`config.mk`:
```
export PLATFORM = asap7
export DESIGN_NAME = rx_frame_parse_uart1
export DESIGN_NICKNAME = d
export VERILOG_FILES = /design/src/rtl/rx_frame_parse_uart1.sv
export SDC_FILE = /design/constraint.sdc
export NUM_CORES = 1
export LEC_CHECK = 0
export ABC_AREA = 1
export BUFFER_PORTS_ARGS = -buffer_cell BUFx3_ASAP7_75t_R
export CAP_MARGIN = 20
export CORE_MARGIN = 1.5
export CORE_UTILIZATION = 30
export CORNER = TC
export CTS_CLUSTER_DIAMETER = 15
export DETAILED_ROUTE_END_ITERATION = 8
export PLACE_DENSITY = 0.5
export SLEW_MARGIN = 40
export SYNTH_ARGS = -nofsm -noshare
export SYNTH_HDL_FRONTEND = slang
export SYNTH_SLANG_ARGS = --single-unit
```
`constraint.sdc`:
```
# times in ps, capacitances in fF
create_clock -name clk -period 830 [get_ports clk]
set_clock_uncertainty 5 [all_clocks]
set_input_delay 83 -clock clk [delete_from_list [all_inputs] [get_ports clk]]
set_output_delay 83 -clock clk [all_outputs]
set_load 0.5 [all_outputs]
```
`src/rtl/rx_frame_parse_uart1.sv`:
```
// UART1 pulse-measurement frame decoder: hunts the header, checks the info word and
// unpacks fixed-size index/width/period records with per-frame error reporting.
module rx_frame_parse_uart1 #(
    parameter logic [31:0] HEAD      = 32'h7FFF7FFF,
    parameter int          NUM_PULSE = 12,
    parameter logic [15:0] TIMEOUT   = 16'd50000
) (
    input  logic        clk,
    input  logic        rst,
    input  logic        ena,
    input  logic        rx_valid,
    input  logic [7:0]  rx_data,
    output logic        rec_valid,
    output logic [4:0]  rec_index,
    output logic [23:0] rec_width,
    output logic [31:0] rec_period,
    output logic [15:0] version,
    output logic [15:0] num_pulse,
    output logic        frame_done,
    output logic        frame_err,
    output logic [1:0]  err_code,
    output logic [15:0] frame_cnt,
    output logic [15:0] err_cnt
);

    localparam logic [15:0] NUM_W    = 16'(NUM_PULSE);
    localparam logic [7:0]  LAST_REC = 8'(NUM_PULSE - 1);

    localparam logic [1:0] ERR_COUNT   = 2'd1;
    localparam logic [1:0] ERR_INDEX   = 2'd2;
    localparam logic [1:0] ERR_TIMEOUT = 2'd3;

    typedef enum logic [1:0] {
        HUNT = 2'd0,
        INFO = 2'd1,
        REC  = 2'd2
    } state_t;

    state_t      state_q, state_d;
    // Only the three most recent bytes are needed; the fourth is the incoming rx_data.
    logic [23:0] win_q, win_d;
    logic [2:0]  byte_cnt_q, byte_cnt_d;
    logic [7:0]  rec_cnt_q, rec_cnt_d;
    logic [15:0] tmo_q, tmo_d;
    logic [47:0] sh_q, sh_d;

    logic        rec_valid_q, rec_valid_d;
    logic [4:0]  rec_index_q, rec_index_d;
    logic [23:0] rec_width_q, rec_width_d;
    logic [31:0] rec_period_q, rec_period_d;
    logic [15:0] version_q, version_d;
    logic [15:0] num_pulse_q, num_pulse_d;
    logic        frame_done_q, frame_done_d;
    logic        frame_err_q, frame_err_d;
    logic [1:0]  err_code_q, err_code_d;
    logic [15:0] frame_cnt_q, frame_cnt_d;
    logic [15:0] err_cnt_q, err_cnt_d;

    logic        abort;
    logic [1:0]  abort_code;
    logic [31:0] info_word;

    always_ff @(posedge clk or negedge rst) begin
        if (!rst) begin
            state_q      <= HUNT;
            win_q        <= '0;
            byte_cnt_q   <= '0;
            rec_cnt_q    <= '0;
            tmo_q        <= '0;
            sh_q         <= '0;
            rec_valid_q  <= 1'b0;
            rec_index_q  <= '0;
            rec_width_q  <= '0;
            rec_period_q <= '0;
            version_q    <= '0;
            num_pulse_q  <= '0;
            frame_done_q <= 1'b0;
            frame_err_q  <= 1'b0;
            err_code_q   <= '0;
            frame_cnt_q  <= '0;
            err_cnt_q    <= '0;
        end else begin
            state_q      <= state_d;
            win_q        <= win_d;
            byte_cnt_q   <= byte_cnt_d;
            rec_cnt_q    <= rec_cnt_d;
            tmo_q        <= tmo_d;
            sh_q         <= sh_d;
            rec_valid_q  <= rec_valid_d;
            rec_index_q  <= rec_index_d;
            rec_width_q  <= rec_width_d;
            rec_period_q <= rec_period_d;
            version_q    <= version_d;
            num_pulse_q  <= num_pulse_d;
            frame_done_q <= frame_done_d;
            frame_err_q  <= frame_err_d;
            err_code_q   <= err_code_d;
            frame_cnt_q  <= frame_cnt_d;
            err_cnt_q    <= err_cnt_d;
        end
    end

    always_comb begin
        state_d      = state_q;
        win_d        = win_q;
        byte_cnt_d   = byte_cnt_q;
        rec_cnt_d    = rec_cnt_q;
        tmo_d        = tmo_q;
        sh_d         = sh_q;
        rec_valid_d  = 1'b0;
        rec_index_d  = rec_index_q;
        rec_width_d  = rec_width_q;
        rec_period_d = rec_period_q;
        version_d    = version_q;
        num_pulse_d  = num_pulse_q;
        frame_done_d = 1'b0;
        frame_err_d  = 1'b0;
        err_code_d   = err_code_q;
        frame_cnt_d  = frame_cnt_q;
        err_cnt_d    = err_cnt_q;
        abort        = 1'b0;
        abort_code   = 2'd0;
        // Info bytes 0..2 sit in the top of the shifter when byte 3 arrives.
        info_word    = {rx_data, sh_q[47:24]};

        if (!ena) begin
            state_d    = HUNT;
            win_d      = '0;
            byte_cnt_d = '0;
            rec_cnt_d  = '0;
        end else begin
            case (state_q)
                HUNT: begin
                    if (rx_valid) begin
                        if ({rx_data, win_q} == HEAD) begin
                            state_d    = INFO;
                            win_d      = '0;
                            byte_cnt_d = '0;
                            tmo_d      = TIMEOUT;
                        end else begin
                            win_d = {rx_data, win_q[23:8]};
                        end
                    end
                end
                INFO: begin
                    if (rx_valid) begin
                        tmo_d      = TIMEOUT;
                        sh_d       = {rx_data, sh_q[47:8]};
                        byte_cnt_d = byte_cnt_q + 3'd1;
                        if (byte_cnt_q == 3'd3) begin
                            version_d   = info_word[15:0];
                            num_pulse_d = info_word[31:16];
                            byte_cnt_d  = '0;
                            rec_cnt_d   = '0;
                            if (info_word[31:16] != NUM_W) begin
                                abort      = 1'b1;
                                abort_code = ERR_COUNT;
                            end else begin
                                state_d = REC;
                            end
                        end
                    end else if (tmo_q == 16'd0) begin
                        abort      = 1'b1;
                        abort_code = ERR_TIMEOUT;
                    end else begin
                        tmo_d = tmo_q - 16'd1;
                    end
                end
                REC: begin
                    if (rx_valid) begin
                        tmo_d      = TIMEOUT;
                        byte_cnt_d = byte_cnt_q + 3'd1;
                        // Byte 0 is only checked; bytes 1..6 shift in, byte 7 completes the record.
                        if (byte_cnt_q == 3'd0) begin
                            if (rx_data != rec_cnt_q) begin
                                abort      = 1'b1;
                                abort_code = ERR_INDEX;
                            end
                        end else if (byte_cnt_q == 3'd7) begin
                            rec_valid_d  = 1'b1;
                            rec_index_d  = rec_cnt_q[4:0];
                            rec_width_d  = sh_q[23:0];
                            rec_period_d = {rx_data, sh_q[47:24]};
                            if (rec_cnt_q == LAST_REC) begin
                                frame_done_d = 1'b1;
                                if (frame_cnt_q != 16'hFFFF) begin
                                    frame_cnt_d = frame_cnt_q + 16'd1;
                                end
                                state_d    = HUNT;
                                win_d      = '0;
                                byte_cnt_d = '0;
                                rec_cnt_d  = '0;
                            end else begin
                                rec_cnt_d = rec_cnt_q + 8'd1;
                            end
                        end else begin
                            sh_d = {rx_data, sh_q[47:8]};
                        end
                    end else if (tmo_q == 16'd0) begin
                        abort      = 1'b1;
                        abort_code = ERR_TIMEOUT;
                    end else begin
                        tmo_d = tmo_q - 16'd1;
                    end
                end
                default: begin
                    state_d = HUNT;
                    win_d   = '0;
                end
            endcase
        end

        if (abort) begin
            frame_err_d = 1'b1;
            err_code_d  = abort_code;
            if (err_cnt_q != 16'hFFFF) begin
                err_cnt_d = err_cnt_q + 16'd1;
            end
            state_d    = HUNT;
            win_d      = '0;
            byte_cnt_d = '0;
            rec_cnt_d  = '0;
        end
    end

    assign rec_valid  = rec_valid_q;
    assign rec_index  = rec_index_q;
    assign rec_width  = rec_width_q;
    assign rec_period = rec_period_q;
    assign version    = version_q;
    assign num_pulse  = num_pulse_q;
    assign frame_done = frame_done_q;
    assign frame_err  = frame_err_q;
    assign err_code   = err_code_q;
    assign frame_cnt  = frame_cnt_q;
    assign err_cnt    = err_cnt_q;

endmodule
```
`asap7_excerpts/config.mk`:
```
# Some lines of asap7/config.mk
# The design's config.mk overrides what is set with ?=.
export DONT_USE_CELLS          = *x1p*_ASAP7* *xp*_ASAP7*
export DONT_USE_CELLS          += SDF* ICG*
export PLACE_DENSITY ?= 0.60
export MIN_ROUTING_LAYER       ?= M2
export MIN_CLK_ROUTING_LAYER   ?= M4
export MAX_ROUTING_LAYER       ?= M7
```
`asap7_excerpts/tech.lef`:
```
# Some lines of asap7/lef/asap7_tech_1x_201209.lef
LAYER M1
  TYPE ROUTING ;
  DIRECTION VERTICAL ;
  PITCH 0.036 ;
  WIDTH 0.018 ;
END M1
LAYER M2
  TYPE ROUTING ;
  DIRECTION HORIZONTAL ;
  WIDTH 0.018 ;
  PITCH 0.045 0.036 ;
END M2
LAYER M3
  TYPE ROUTING ;
  DIRECTION VERTICAL ;
  PITCH 0.036 ;
  WIDTH 0.018 ;
END M3
LAYER M4
  TYPE ROUTING ;
  DIRECTION HORIZONTAL ;
  PITCH 0.048 ;
  WIDTH 0.024 ;
END M4
LAYER M5
  TYPE ROUTING ;
  DIRECTION VERTICAL ;
  PITCH 0.048 ;
  WIDTH 0.024 ;
END M5
LAYER M6
  TYPE ROUTING ;
  DIRECTION HORIZONTAL ;
  PITCH 0.064 ;
  WIDTH 0.032 ;
END M6
LAYER M7
  TYPE ROUTING ;
  DIRECTION VERTICAL ;
  PITCH 0.064 ;
  WIDTH 0.032 ;
  TYPE ROUTING ;
  DIRECTION VERTICAL ;
END M7
# Some lines of asap7/lef/asap7sc7p5t_28_R_1x_220121a.lef
SITE asap7sc7p5t
  CLASS CORE ;
  SIZE 0.054 BY 0.270 ;
END asap7sc7p5t
```
`asap7_excerpts/setRC.tcl`:
```
# Some lines of asap7/setRC.tcl
# Resistance in kohm and capacitance in fF, per um of wire. Final timing uses extracted values instead.
set_layer_rc -layer M2 -resistance 4.62311E-02 -capacitance 1.84542E-01
set_layer_rc -layer M3 -resistance 3.63251E-02 -capacitance 1.53955E-01
set_layer_rc -layer M4 -resistance 2.03083E-02 -capacitance 1.89434E-01
set_layer_rc -layer M5 -resistance 1.93005E-02 -capacitance 1.71593E-01
set_layer_rc -layer M6 -resistance 1.18619E-02 -capacitance 1.76146E-01
set_layer_rc -layer M7 -resistance 1.25311E-02 -capacitance 1.47030E-01
set_wire_rc -signal -resistance 3.23151E-02 -capacitance 1.73323E-01
set_wire_rc -clock -resistance 5.13971E-02 -capacitance 1.44549E-01
```
`asap7_excerpts/cells.lib`:
```
/* Parts of the Liberty data used for synthesis and timing (excerpt, values as in the source). It
   holds, for a selection of cell families, the type with the most instances after synthesis (run
   1). Some cells of the worst setup path after layout (run 1) are included. Some of that path's
   arcs have their delay table, in full. The other tables are samples, cut to their first index
   points. All files have the units and conditions of the first. Everything else is left out. */
/* asap7/lib/NLDM/asap7sc7p5t_AO_RVT_TT_nldm_211120.lib.gz */
library (asap7sc7p5t_AO_RVT_TT_nldm_211120) {
  delay_model : table_lookup;
  capacitive_load_unit (1,ff);
  leakage_power_unit : "1pW";
  time_unit : "1ps";
  voltage_unit : "1V";
  input_threshold_pct_fall : 50;
  input_threshold_pct_rise : 50;
  nom_temperature : 25;
  nom_voltage : 0.7;
  output_threshold_pct_fall : 50;
  output_threshold_pct_rise : 50;
  slew_lower_threshold_pct_fall : 10;
  slew_lower_threshold_pct_rise : 10;
  slew_upper_threshold_pct_fall : 90;
  slew_upper_threshold_pct_rise : 90;
  operating_conditions (PVT_0P7V_25C) {
    process : 1;
    temperature : 25;
    voltage : 0.7;
  }
  lu_table_template (delay_template_7x7_x1) {
    variable_1 : input_net_transition;
    variable_2 : total_output_net_capacitance;
  }
  cell (AO21x1_ASAP7_75t_R) {
    area : 0.08748;
    leakage_power () {
      value : 121.333;
    }
    pin (Y) {
      direction : output;
      function : "(A1 * A2) + (B)";
      max_capacitance : 46.08;
    }
    pin (A1) {
      direction : input;
      capacitance : 0.556025;
    }
    pin (A2) {
      direction : input;
      capacitance : 0.57002;
    }
    pin (B) {
      direction : input;
      capacitance : 0.570737;
    }
  }
  cell (AOI21x1_ASAP7_75t_R) {
    area : 0.11664;
    pin (Y) {
      direction : output;
      function : "(!A1 * !B) + (!A2 * !B)";
      max_capacitance : 23.04;
      timing () {
        related_pin : "A2";
        timing_sense : negative_unate;
        timing_type : combinational;
        cell_rise (delay_template_7x7_x1) {
          index_1 ("5, 10, 20, 40, 80, 160, 320");
          index_2 ("0.36, 0.72, 1.44, 2.88, 5.76, 11.52, 23.04");
          values ( \
            "8.81627, 10.2534, 13.0825, 18.6841, 29.846, 52.1161, 96.6249", \
            "10.205, 11.6247, 14.4887, 20.0967, 31.2791, 53.5571, 98.0454", \
            "12.4691, 14.1163, 17.1697, 22.8172, 33.9947, 56.2696, 100.784", \
            "15.6743, 17.6764, 21.3561, 27.8388, 39.3208, 61.6117, 106.311", \
            "20.0445, 22.7222, 27.3163, 35.4464, 48.9634, 72.4076, 117.14", \
            "26.1347, 29.6034, 35.6474, 46.218, 63.007, 91.2883, 138.723", \
            "35.3782, 39.8761, 47.9934, 61.3944, 83.2175, 118.549, 175.997" \
          );
        }
      }
    }
    pin (A1) {
      direction : input;
      capacitance : 1.11252;
    }
    pin (A2) {
      direction : input;
      capacitance : 0.963289;
    }
    pin (B) {
      direction : input;
      capacitance : 1.13437;
    }
  }
}
/* asap7/lib/NLDM/asap7sc7p5t_INVBUF_RVT_TT_nldm_220122.lib.gz */
library (asap7sc7p5t_INVBUF_RVT_TT_nldm_211120) {
  cell (INVx1_ASAP7_75t_R) {
    area : 0.04374;
    leakage_power () {
      value : 51.1588;
    }
    pin (Y) {
      direction : output;
      function : "!A";
      max_capacitance : 46.08;
    }
    pin (A) {
      direction : input;
      capacitance : 0.619928;
    }
  }
}
/* asap7/lib/NLDM/asap7sc7p5t_SEQ_RVT_TT_nldm_220123.lib */
library (asap7sc7p5t_SEQ_RVT_TT_nldm_220123) {
  power_lut_template (passive_power_template_7x1) {
    variable_1 : input_transition_time;
  }
  cell (DFFASRHQNx1_ASAP7_75t_R) {
    area : 0.37908;
    leakage_power () {
      value : 288.555;
    }
    pin (QN) {
      direction : output;
      function : "IQN";
      max_capacitance : 46.08;
    }
    pin (CLK) {
      direction : input;
      capacitance : 0.462899;
      internal_power () {
        when : "(!D * !RESETN * !SETN * !QN)";
        rise_power (passive_power_template_7x1) {
          index_1 ("5, 10");
          values ( \
            "0.267014, 0.264108" \
          );
        }
      }
    }
    pin (D) {
      direction : input;
      capacitance : 0.561679;
    }
    pin (RESETN) {
      direction : input;
      capacitance : 0.73979;
    }
    pin (SETN) {
      direction : input;
      capacitance : 1.07945;
    }
    ff (IQN,IQNN) {
      clear : "!SETN";
      clocked_on : "CLK";
      next_state : "!D";
      preset : "!RESETN";
    }
  }
}
/* asap7/lib/NLDM/asap7sc7p5t_SIMPLE_RVT_TT_nldm_211120.lib.gz */
library (asap7sc7p5t_SIMPLE_RVT_TT_nldm_211120) {
  lu_table_template (delay_template_7x7_x1) {
    variable_1 : input_net_transition;
    variable_2 : total_output_net_capacitance;
  }
  cell (NAND2x1_ASAP7_75t_R) {
    area : 0.08748;
    pin (Y) {
      direction : output;
      function : "(!A) + (!B)";
      max_capacitance : 46.08;
      timing () {
        related_pin : "A";
        timing_sense : negative_unate;
        timing_type : combinational;
        cell_rise (delay_template_7x7_x1) {
          index_1 ("5, 10, 20, 40, 80, 160, 320");
          index_2 ("0.72, 1.44, 2.88, 5.76, 11.52, 23.04, 46.08");
          values ( \
            "10.3771, 13.3413, 19.1228, 30.5845, 53.379, 98.8811, 189.833", \
            "12.0925, 15.154, 20.9162, 32.3863, 55.2153, 100.62, 191.583", \
            "15.7507, 18.7545, 24.5881, 36.0576, 58.8838, 104.254, 195.214", \
            "21.3315, 25.3203, 32.1452, 43.7216, 66.2966, 111.945, 202.613", \
            "29.1912, 34.8475, 43.9521, 58.3469, 81.6269, 126.7, 217.199", \
            "40.4332, 48.1528, 60.5689, 80.4883, 110.823, 157.212, 247.532", \
            "57.4361, 67.6185, 84.5849, 111.54, 153.242, 214.379, 309.309" \
          );
        }
      }
    }
    pin (A) {
      direction : input;
      capacitance : 0.990183;
    }
    pin (B) {
      direction : input;
      capacitance : 0.990331;
    }
  }
  cell (NOR2x1_ASAP7_75t_R) {
    area : 0.08748;
    leakage_power () {
      value : 82.0628;
    }
    pin (Y) {
      direction : output;
      function : "(!A * !B)";
      max_capacitance : 46.08;
      timing () {
        related_pin : "B";
        timing_sense : negative_unate;
        timing_type : combinational;
        cell_fall (delay_template_7x7_x1) {
          index_1 ("5, 10, 20, 40, 80, 160, 320");
          index_2 ("0.72, 1.44, 2.88, 5.76, 11.52, 23.04, 46.08");
          values ( \
            "7.43746, 9.9339, 14.7059, 24.0768, 42.7838, 80.1094, 154.764", \
            "9.06089, 11.5417, 16.4448, 25.7787, 44.5342, 81.8424, 156.466", \
            "11.6821, 14.8341, 19.867, 29.299, 48.0189, 85.2409, 159.968", \
            "15.2783, 19.5744, 26.2043, 36.3938, 55.0684, 92.5107, 166.811", \
            "20.1884, 25.9605, 35.1044, 48.7026, 69.7167, 107.044, 181.205", \
            "26.9752, 34.8514, 47.2917, 66.0905, 94.0984, 135.964, 210.14", \
            "36.3657, 47.0843, 63.6853, 89.4632, 127.108, 184.665, 268.804" \
          );
        }
      }
    }
    pin (A) {
      direction : input;
      capacitance : 1.00136;
    }
    pin (B) {
      direction : input;
      capacitance : 1.01718;
    }
  }
}
```
======== Word-level counts from Yosys, hierarchy flattened ========
Cells that the tools add are included.
word-level totals
  flip-flop bits (word level) ............. 231
  output and inout port bits .............. 130
cells by class
  $add $sub $neg .......................... 5
  equality and inequality tests ........... 29
  mux-type cells .......................... 81
  bitwise operators ....................... 1
  reductions and logical operators ........ 16
operators by type and width
  cell                                                     count
  two-way mux 24 bit                                       8
  two-way mux 48 bit                                       4
  case mux 48 bit (2 select lines)                         1
  case mux 24 bit (3 select lines)                         1
  two-way mux 16 bit                                       4
  two-way mux 8 bit                                        8
  inequality test 4 bit (second input constant)            9
  two-way mux 2 bit                                        17
  adder 16 x 1 -> 16 bit (second input constant)           2
  equality test 32 x 31 -> 1 bit (second input constant)   1
  inequality test 16 bit (second input constant)           2
  case mux 16 bit (2 select lines)                         1
  two-way mux 3 bit                                        10
  two-way mux 1 bit                                        22
  AND reduction 6 bit                                      3
  zero test 16 bit                                         1
  inequality test 16 x 4 -> 1 bit (second input constant)  1
  case mux 8 bit (2 select lines)                          1
  subtractor 16 x 1 -> 16 bit (second input constant)      1
  AND reduction 5 bit                                      3
  inequality test 2 bit (second input constant)            6
  case mux 3 bit (3 select lines)                          1
  AND reduction 9 bit                                      1
  adder 8 x 1 -> 8 bit (second input constant)             1
  other kinds (21)                                         23

======== Longest topological paths before layout ========
Gate-level depths: netlist (run 1).
  depth after elaboration ................. 8
  depth in mapped cells ................... 12
  depth with buffers taken out ............ 11

======== Least setup slack after synthesis (run 1) ========
No wires, ideal clock.
  path type ............................... register to register
  start ................................... register tmo_q[0]
  end ..................................... register err_cnt_q[0], in the netlist err_cnt[0]
  setup time .............................. 27.9 ps
  arrival time ............................ 348.4 ps
  slack ................................... 448.7 ps
  stages on the path, launching flop included .. 11
  period minus slack after synthesis ...... 381.3 ps
  path through ............................ DFFASRHQNx1 > NAND2x2 > NOR2x2 > NAND3x2 > NOR2x2 > NAND2x1 > AOI21x1 > OAI21x1 > INVx4 > OAI21x1 > XOR2x1
on the way
  cells in the longest elaborated chain, start to end .. 6
RTL lines
  what                                      RTL line  text
  from (decl)                               44        logic [15:0] tmo_q, tmo_d;
  from (signal assigned)                    87        tmo_q <= tmo_d;
  zero test 16 bit (*)                      162, 199
  two-way mux 1 bit (*)                     162, 199
  two-way mux 1 bit (on tied branches)      170, 146
  case mux 1 bit (2 select lines) (*)       132       case (state_q)
  two-way mux 1 bit (*)                     126       if (!ena) begin
  AND reduction 2 bit (no source line) (*)  -
  to (signal assigned)                      99        err_cnt_q <= err_cnt_d;
  to (decl)                                 57        logic [15:0] err_cnt_q, err_cnt_d;
Every way passes the cells marked *; elsewhere a longest branch is shown, timed or not.
A chain may end at the register's enable or synchronous reset.

======== Final worst setup path (run 1) ========
  start ................................... register byte_cnt_q[0]
  end ..................................... register win_q[16]
on the way
  cells in the longest elaborated chain, start to end .. 7
RTL lines
  what                                                                             RTL line  text
  from (decl)                                                                      42        logic [2:0] byte_cnt_q, byte_cnt_d;
  from (signal assigned)                                                           85        byte_cnt_q <= byte_cnt_d;
  equality test 3 x 2 -> 1 bit or zero test 3 bit (tied branches)                  150, 174
  two-way mux 1 bit (on tied branches)                                             150, 174
  two-way mux 1 bit (on tied branches)                                             146, 170
  case mux 1 bit (2 select lines)                                                  132
  two-way mux 1 bit                                                                126
  inequality test 4 bit (no source line) or inequality test 3 bit (tied branches)  -
  AND reduction 6 bit (no source line)                                             -
  to (signal assigned)                                                             84        win_q <= win_d;
  to (decl)                                                                        41        logic [23:0] win_q, win_d;
Parallel ways exist; a longest one is shown, timed or not.

======== Use of the excerpt's cells after synthesis (run 1) ========
cells by type
  cell              count  total area (um^2)
  DFFASRHQNx1       231    87.567
  INVx1             222    9.710
  NOR2x1            180    15.746
  AO21x1            170    14.872
  NAND2x1           66     5.774
  AOI21x1           49     5.715
  other types (29)  295    31.420
  all cells         1213   170.805

======== Slew, load and delay along the final worst setup path (run 1) ========
Loads are pin plus wire capacitance. Wire resistance can move a delay away from a plain table lookup.
launch
  path type ............................... register to register
  launch clock arrival .................... 86.7 ps
arc by arc
  cell         timing arc  edge in and out  wire delay to the input (ps)  input slew (ps)  load capacitance (fF)  arc delay (ps)  arrival at the output (ps)
  DFFASRHQNx1  CLK->QN     rise->fall       0.0                           15.0             2.77                   69.8            156.5
  INVx1        A->Y        fall->rise       0.2                           37.6             1.87                   22.2            178.9
  AND3x1       B->Y        rise->rise       0.0                           26.2             1.59                   31.9            210.9
  BUFx3        A->Y        rise->rise       0.1                           20.6             44.03                  72.8            283.8
  NAND2x1      A->Y        rise->fall       1.5                           145.5            1.10                   21.6            306.9
  AOI21x1      A2->Y       fall->rise       0.1                           25.9             1.79                   19.8            326.8
  NAND2x1      B->Y        rise->fall       0.2                           25.8             6.51                   29.5            356.4
  NAND2x1      A->Y        fall->rise       1.0                           49.2             1.23                   26.2            383.7
  BUFx3        A->Y        rise->rise       0.1                           28.4             47.53                  72.2            455.9
  NOR2x1       B->Y        rise->fall       22.1                          171.9            1.36                   34.8            512.8
  AOI21x1      B->Y        fall->rise       0.1                           39.5             0.62                   18.4            531.3
at the end point
  arrival time ............................ 531.3 ps
  data required time ...................... 886.4 ps
  slack ................................... 355.1 ps

==> summary.txt, run 1 <==
Yosys
  – Syn Inst Count: 1,213
  – Cell Area, Synth: 170.8 sq um
  – Area contributors post-synth: DFFASRHQNx1, NOR2x1, AO21x1
  – Area fraction of the dominant cell type after synthesis: 51.27%
  – Flop and latch count out of synthesis: 231
  – Async set or reset register ratio after synthesis: 100.0%
  – Main synth FF type: DFFASRHQNx1
  – Average size of a mapped cell: 0.1408 sq um
  – Yosys Warn Count: 1
  – Post-synth top area cell: DFFASRHQNx1
  – Sequential area share after synthesis: 51.27%
  – Netlist cell types: 35

STA
  – Worst-Margin Slew: 176.2 ps
  – Max Slew Vio Count: 0
  – Setup TNS: 0 ps
  – Max Freq: 2106 MHz
  – RSZ-0062 raised after global routing: no
  – Max-slew headroom: 44.94%
  – Final setup viols: 0
  – Final Hold Fails: 0
  – Minimum clock period: 474.9 ps
  – Period utilization: 57.22%
  – Post-route setup slack: 355.1 ps

Clocking
  – Worst-path clk slew: 16 ps
  – Clock sinks: 231
  – CTS buffer count: 16
  – CTS tree: built
  – Post-CTS setup buffers: 0
  – CTS max path bufs: 3
  – Post-CTS resize count: 0
  – CTS hold repair buffers: 1
  – Clock network latency to the later pin of the worst-skew pair: 89 ps
  – H-Tree Depth: 1
  – Root Buffer: BUFx8

Die
  – Die W: 26.86 um
  – CORE AREA: 559.4 sq um
  – Initial core utilization: 30.53%
  – Die H: 26.86 um
  – # IOs: 142
  – Die area: 721.5 sq um
  – Rows: 87

Worst setup path
  – Critical-path cell list: INVx1 -> AND3x1 -> BUFx3 -> NAND2x1 -> AOI21x1 -> NAND2x1 -> NAND2x1 -> BUFx3 -> NOR2x1 -> AOI21x1
  – Slowest Stage Delay on Critical Path: 73 ps
  – Crit-path leading delay family: buffers and inverters
  – CP most frequent cell: NAND2x1
  – WP data arrival: 531 ps
  – Startpoint types: register
  – CP Buf/Inv Count: 3
  – CP max stage cell: BUFx3
  – Crit Path Class: reg2reg
  – Worst endpoint required time: 886 ps
  – Crit end category: register
  – Critical-path maximum fanout: 55

Routing
  – Final ANT Viol Nets: 0
  – TritonRoute pass-1 iters: 4
  – Drt drc: 0
  – Routed wire length per instance: 2.130 um
  – Vias per inst: 6.388
  – Vias: 11,200
  – Final WL: 3734 um
  – DR iter-0 viols: 265

Flow run
  – Max cap viols: 0

Global routing
  – Grt ovf: 0
  – Global-route wire length before repair: 5791 um
  – Vias in the first global route: 10,110
  – Total global-route track usage: 6.140%
  – Largest net degree at the start of global routing: 74

Power
  – Power per cell area: 4880 mW/mm^2
  – Worst VDD drop: 1.539 mV
  – Lkg Pwr: 151.4 nW

Placement
  – GPL Wtd Cong: 0.5428
  – Hpwl dp: 2683 um
  – Port Buffers: 141
  – DP Worst Slack: 363.7 ps

Run status
  – Status: completed

Min path
  – Worst Hold Class: in2async

Layout
  – N_diodes: 0
  – Fillers: 2,715
  – Nets@finish: 1,581
  – Layout overhead on the synthesized area: 19.52%
  – Fraction of layout cells with a size suffix above 1: 17.99%
cell families after synthesis:
family	after synthesis	share of synthesized area (%)
AND/OR/NAND/NOR	401	22.11
AO/OA/AOI/OAI	266	15.29
buffers and inverters	286	8.664
other	1	0.02561
XOR/XNOR	28	2.646
flip-flops	231	51.27
flip-flops by register name, summed over array words and instances, names as in the netlist:
name / cells
byte_cnt_q: 3
err_cnt: 16
err_code: 2
frame_cnt: 16
frame_done: 1
frame_err: 1
num_pulse: 16
rec_cnt_q: 8
rec_index: 5
rec_period: 32
rec_valid: 1
rec_width: 24
sh_q: 48
state_q: 2
tmo_q: 16
version: 16
win_q: 24
cell usage in the layout (no fill, tap or decap), types with 4 or more instances in the layout:
cell type	count
AND2x2	20
INVx1	221
AND3x1	75
NAND2x1	66
OR3x1	12
BUFx2	5
AND2x4	4
BUFx6f	6
BUFx10	4
NOR3x1	7
AOI21x1	49
OR4x1	7
NOR2x1	180
INVx3	4
NAND2x2	5
DFFASRHQNx1	231
TIEHIx1	231
BUFx3	145
INVx2	7
BUFx16f	14
NAND3x1	10
NOR2x2	5
OA21x2	19
AO21x1	170
OAI21x1	22
XNOR2x2	5
XOR2x2	21
AND4x1	8
area by class of cell:
| cell class | count | area [sq um] | area share [%] |
|---|---|---|---|
| clock buffer | 21 | 5.322 | 2.607 |
| clock inverter | 7 | 1.006 | 0.4928 |
| inverter | 231 | 10.32 | 5.056 |
| multi-input combinational | 695 | 68.39 | 33.50 |
| sequential | 231 | 87.57 | 42.89 |
| tap | 174 | 5.074 | 2.485 |
| tie | 231 | 10.10 | 4.949 |
| timing repair buffer | 163 | 16.36 | 8.013 |
final timing paths:
check | from | end | slack [ps] | depth (start not counted)
hold reg to reg | err_code[0]$_DFFE_PN0P_ | err_code[0]$_DFFE_PN0P_ | 52 | 1
hold / removal | rst | frame_cnt[5]$_DFFE_PN0P_ | 19 | 3
setup / recovery | byte_cnt_q[0]$_DFFE_PN0P_ | win_q[16]$_DFFE_PN0P_ | 355 | 10
min in group clk | rx_data[1] | win_q[17]$_DFFE_PN0P_ | 19 | 3
setup reg to reg | byte_cnt_q[0]$_DFFE_PN0P_ | win_q[16]$_DFFE_PN0P_ | 355 | 10
max in group asynchronous | rst | rec_period[4]$_DFFE_PN0P_ | 640 | 5
tightest hold or removal path, delay by kind of cell:
| family | cells | cell delay [ps] |
|---|---|---|
| buffers and inverters | 3 | 55 |
metrics by stage:
stage	area [sq um]	std cells	hold slack (ps)	total power, W	util, %
2_1_floorplan	180.9	1443	49.77	0.0006737	-
3_3_place_gp	194.7	1710	52.06	0.0007259	34.80
3_5_place_dp	197.7	1723	52.81	0.0007353	35.34
4_1_cts	204.1	1752	4.289	0.001007	36.48
5_1_grt	204.1	1753	15.20	0.001039	36.49
6_report	204.1	1753	18.55	0.0009962	36.49
report_power, final:
| group | switching, W | internal (W) | total (W) |
|---|---|---|---|
| Clock | 0.000129 | 0.000140 | 0.000269 |
| Combinational | 0.000200 | 0.000137 | 0.000337 |
| Sequential | 0.0000597 | 0.000331 | 0.000391 |
synthesized netlist by cell type (all sizes together) (5+ instances only):
library cell	n
XOR2	23
AOI21	49
AND4	8
AO21	170
OA21	19
OR4	7
OAI21	22
NOR2	185
DFFASRHQN	231
AND3	75
BUF	55
XNOR2	5
OR3	12
NAND2	71
NOR3	8
INV	231
NAND3	11
AND2	24
per-layer routing:
metal  track usage, %  vias to the layer above  wire [um]
M7                  0                        -          0
M5              1.096                        0        101
M2              15.13                     6451       1619
M3              11.61                      419       1721
M6                  0                        0          0
M1                  -                     4245          -
M4              2.281                       83        292
Power figures use the tool's default switching activity.
==> inputs of run 2 (changes only) <==
Settings changed: PLACE_DENSITY 0.5 to 0.52.
Clock period 830 ps to 430 ps, I/O delays scaled along.
==> run 2 against run 1 <==
Net effect: critical path type unchanged; clock power is 99% higher; maximum frequency is 16% higher; via count is 1.5% higher; first-iteration DRC count is 10% lower; flip-flop and latch count stayed put; non-clock buffer count is 28 higher; worst hold slack worse by 9.6 ps; sequential share of layout area is 0.32 points lower; critical endpoint is now state_q[1]$_DFFE_PN0P_; global-route usage is 0.10 points higher; register-to-register slack worse by 330 ps; die area stayed put.
==> summary.txt, run 2 (same netlist as run 1, synthesis figures left out) <==
Layout
  – Fillers: 2,766 (was 2,715)
  – N_diodes: 0 (unchanged)
  – Filler-free cell count of the finished design: 1,781 (was 1,753)
  – Final instance area: 205.7 sq um (was 204.1 sq um)
  – FF+latch area: 87.57 sq um (unchanged)
  – Nets@finish: 1,609 (was 1,581)
  – Commonest cells after routing, fill and taps aside: DFFASRHQNx1, TIEHIx1, INVx1 (unchanged)
  – Layout overhead on the synthesized area: 20.43% (was 19.52%)
  – Footprint of the multi-input gates: 68.39 sq um (unchanged)
  – Largest register FFs: 48 (unchanged)
  – Fraction of layout cells with a size suffix above 1: 19.42% (was 17.99%)
  – Largest Register: sh_q (unchanged)

Routing
  – Routed wire length per instance: 2.128 um (was 2.130 um)
  – Drt drc: 0 (unchanged)
  – Final WL: 3790 um (was 3734 um)
  – DR iter-0 viols: 238 (was 265)
  – TritonRoute pass-1 iters: 2 (was 4)
  – Final ANT Viol Nets: 0 (unchanged)
  – Vias: 11,370 (was 11,200)
  – Vias per inst: 6.384 (was 6.388)

Worst setup path
  – Startpoint types: register (unchanged)
  – CP startpoint: tmo_q[0]$_DFFE_PN0P_ (was byte_cnt_q[0]$_DFFE_PN0P_)
  – Slowest Stage Delay on Critical Path: 78 ps (was 73 ps)
  – CP max stage cell: DFFASRHQNx1 (was BUFx3)
  – R2R cell count: 11 (was 10)
  – Critical-path maximum fanout: 41 (was 55)
  – Critical-path cell list: NAND2x2 -> NOR2x2 -> NAND3x2 -> NOR2x2 -> NAND2x1 -> AOI21x1 -> NOR3x2 -> NAND2x1 -> BUFx6f -> AND2x2 -> NOR2x1 (was INVx1 -> AND3x1 -> BUFx3 -> NAND2x1 -> AOI21x1 -> NAND2x1 -> NAND2x1 -> BUFx3 -> NOR2x1 -> AOI21x1)
  – WP data arrival: 467 ps (was 531 ps)
  – Worst R2R Start: tmo_q[0]$_DFFE_PN0P_ (was byte_cnt_q[0]$_DFFE_PN0P_)
  – Crit Path Class: reg2reg (unchanged)
  – Worst endpoint required time: 489 ps (was 886 ps)
  – Crit end category: register (unchanged)

Global routing
  – Global route hottest layer: M2 (unchanged)
  – M3 usage: 11.85% (was 11.61%)
  – M4 Resource Use GR: 1.975% (was 2.281%)
  – Global-route wire length before repair: 5888 um (was 5791 um)
  – M2 usage: 15.64% (was 15.13%)
  – Vias in the first global route: 10,300 (was 10,110)
  – Largest net degree at the start of global routing: 67 (was 74)
  – Total global-route track usage: 6.244% (was 6.140%)
  – Grt ovf: 0 (unchanged)

Die
  – Die area: 721.5 sq um (unchanged)
  – Initial core utilization: 30.53% (unchanged)
  – Die H: 26.86 um (unchanged)
  – CORE AREA: 559.4 sq um (unchanged)
  – Die W: 26.86 um (unchanged)
  – # IOs: 142 (unchanged)
  – Rows: 87 (unchanged)

STA
  – Final setup viols: 0 (unchanged)
  – Max-slew headroom: 43.82% (was 44.94%)
  – Worst-Margin Slew: 179.8 ps (was 176.2 ps)
  – Period utilization: 94.99% (was 57.22%)
  – Minimum clock period: 408.5 ps (was 474.9 ps)
  – RSZ-0062 raised after global routing: no (unchanged)
  – Max Slew Vio Count: 0 (unchanged)
  – Max Freq: 2448 MHz (was 2106 MHz)
  – Setup TNS: 0 ps (unchanged)
  – Final Hold Fails: 0 (unchanged)

Placement
  – DP Cell Count: 1,729 (was 1,723)
  – GPL Wtd Cong: 0.5419 (was 0.5428)
  – Hpwl dp: 2641 um (was 2683 um)
  – Port Buffers: 141 (unchanged)
  – Placed cell area: 196.8 sq um (was 197.7 sq um)

Min path
  – Worst Hold Class: in2reg (was in2async)
  – HP Start: rx_data[1]
  – Hold path depth: 4

Power
  – Worst VDD drop: 3.085 mV (was 1.539 mV)
  – Power per cell area: 9462 mW/mm^2 (was 4880 mW/mm^2)
  – Lkg Pwr: 151.8 nW (was 151.4 nW)

Clocking
  – H-Tree Depth: 1 (unchanged)
  – Clock network latency to the later pin of the worst-skew pair: 89 ps (about the same)
  – Worst-path clk slew: 16 ps (about the same)
  – CTS buffer count: 16 (unchanged)
  – Clock sinks: 231 (unchanged)
  – CTS max path bufs: 3 (unchanged)
  – CTS tree: built (unchanged)
  – Root Buffer: BUFx8 (unchanged)

Flow run
  – Max cap viols: 0 (unchanged)

Run status
  – Status: completed (unchanged)
==> run 2: cell types whose count changed in the layout (fill, tap and decap cells not counted), sizes merged <==
cell,previous run,this run
BUF,184,213
CKINVDC,1,2
INV,237,235
==> run 2: area by class of cell <==
| cell class | count | area share [%] |
|---|---|---|
| clock inverter | 6 | 0.5458 |
| inverter | 231 | 5.011 |
| sequential | 231 | 42.57 |
| timing repair buffer | 191 | 8.506 |
| tie | 231 | 4.912 |
| multi-input combinational | 695 | 33.25 |
| tap | 174 | 2.467 |
| clock buffer | 22 | 2.736 |
==> run 2: per-stage QoR <==
stage                     util [%]  setup WS, ps  hold slack [ps]  total power [W]
after floorplan                  -         48.69            16.84         0.001300
after global placement       35.18         31.00            47.82         0.001418
after detailed placement     35.18         24.38            46.26         0.001422
after CTS                    36.66         18.69           0.4104         0.001961
after global routing         36.77         3.947            2.143         0.002027
final                        36.77         21.54            8.962         0.001946
==> run 2: worst paths after layout <==
kind / to / slack (ps)
max in group asynchronous: rec_width[19]$_DFFE_PN0P_ / 316
worst max register to register: state_q[1]$_DFFE_PN0P_ / 22
min in group asynchronous: byte_cnt_q[0]$_DFFE_PN0P_ / 11
worst min register to register: frame_cnt[5]$_DFFE_PN0P_ / 52
worst min-delay path: rec_period[25]$_DFFE_PN0P_ / 9
worst max-delay path: state_q[1]$_DFFE_PN0P_ / 22
==> run 2: routing by layer <==
metal / part of all wire [%] / vias to the layer above / wire length (um)
M4: 7.7 / 83 / 293
M3: 46 / 454 / 1749
M2: 43 / 6531 / 1642
M1: - / 4302 / -
M5: 2.8 / 0 / 105
M6: 0 / 0 / 0
M7: 0 / - / 0
==> run 2: critical path, delay by kind of cell (launching register included) <==
kind / cells / cell delay, ps
AOI/OAI and AO/OA: 1 / 24
buffers and inverters: 1 / 40
and+or+nand+nor: 9 / 230
DFF: 1 / 78
==> run 2: report_power, final <==
part	switching (W)	leakage [nW]	internal (W)	total (W)
combinational	0.000389	106	0.000267	0.000657
sequential	0.000116	36.1	0.000639	0.000754
clock	0.000251	9.67	0.000284	0.000535
total	0.000756	152	0.00119	0.00195
==> run 2: timing repair <==
item / in CTS / in global routing
hold endpoints to repair: 62 / 4
setup buffers: 0 / 0
hold buffers: 21 / 2
resized for setup: 0 / 0
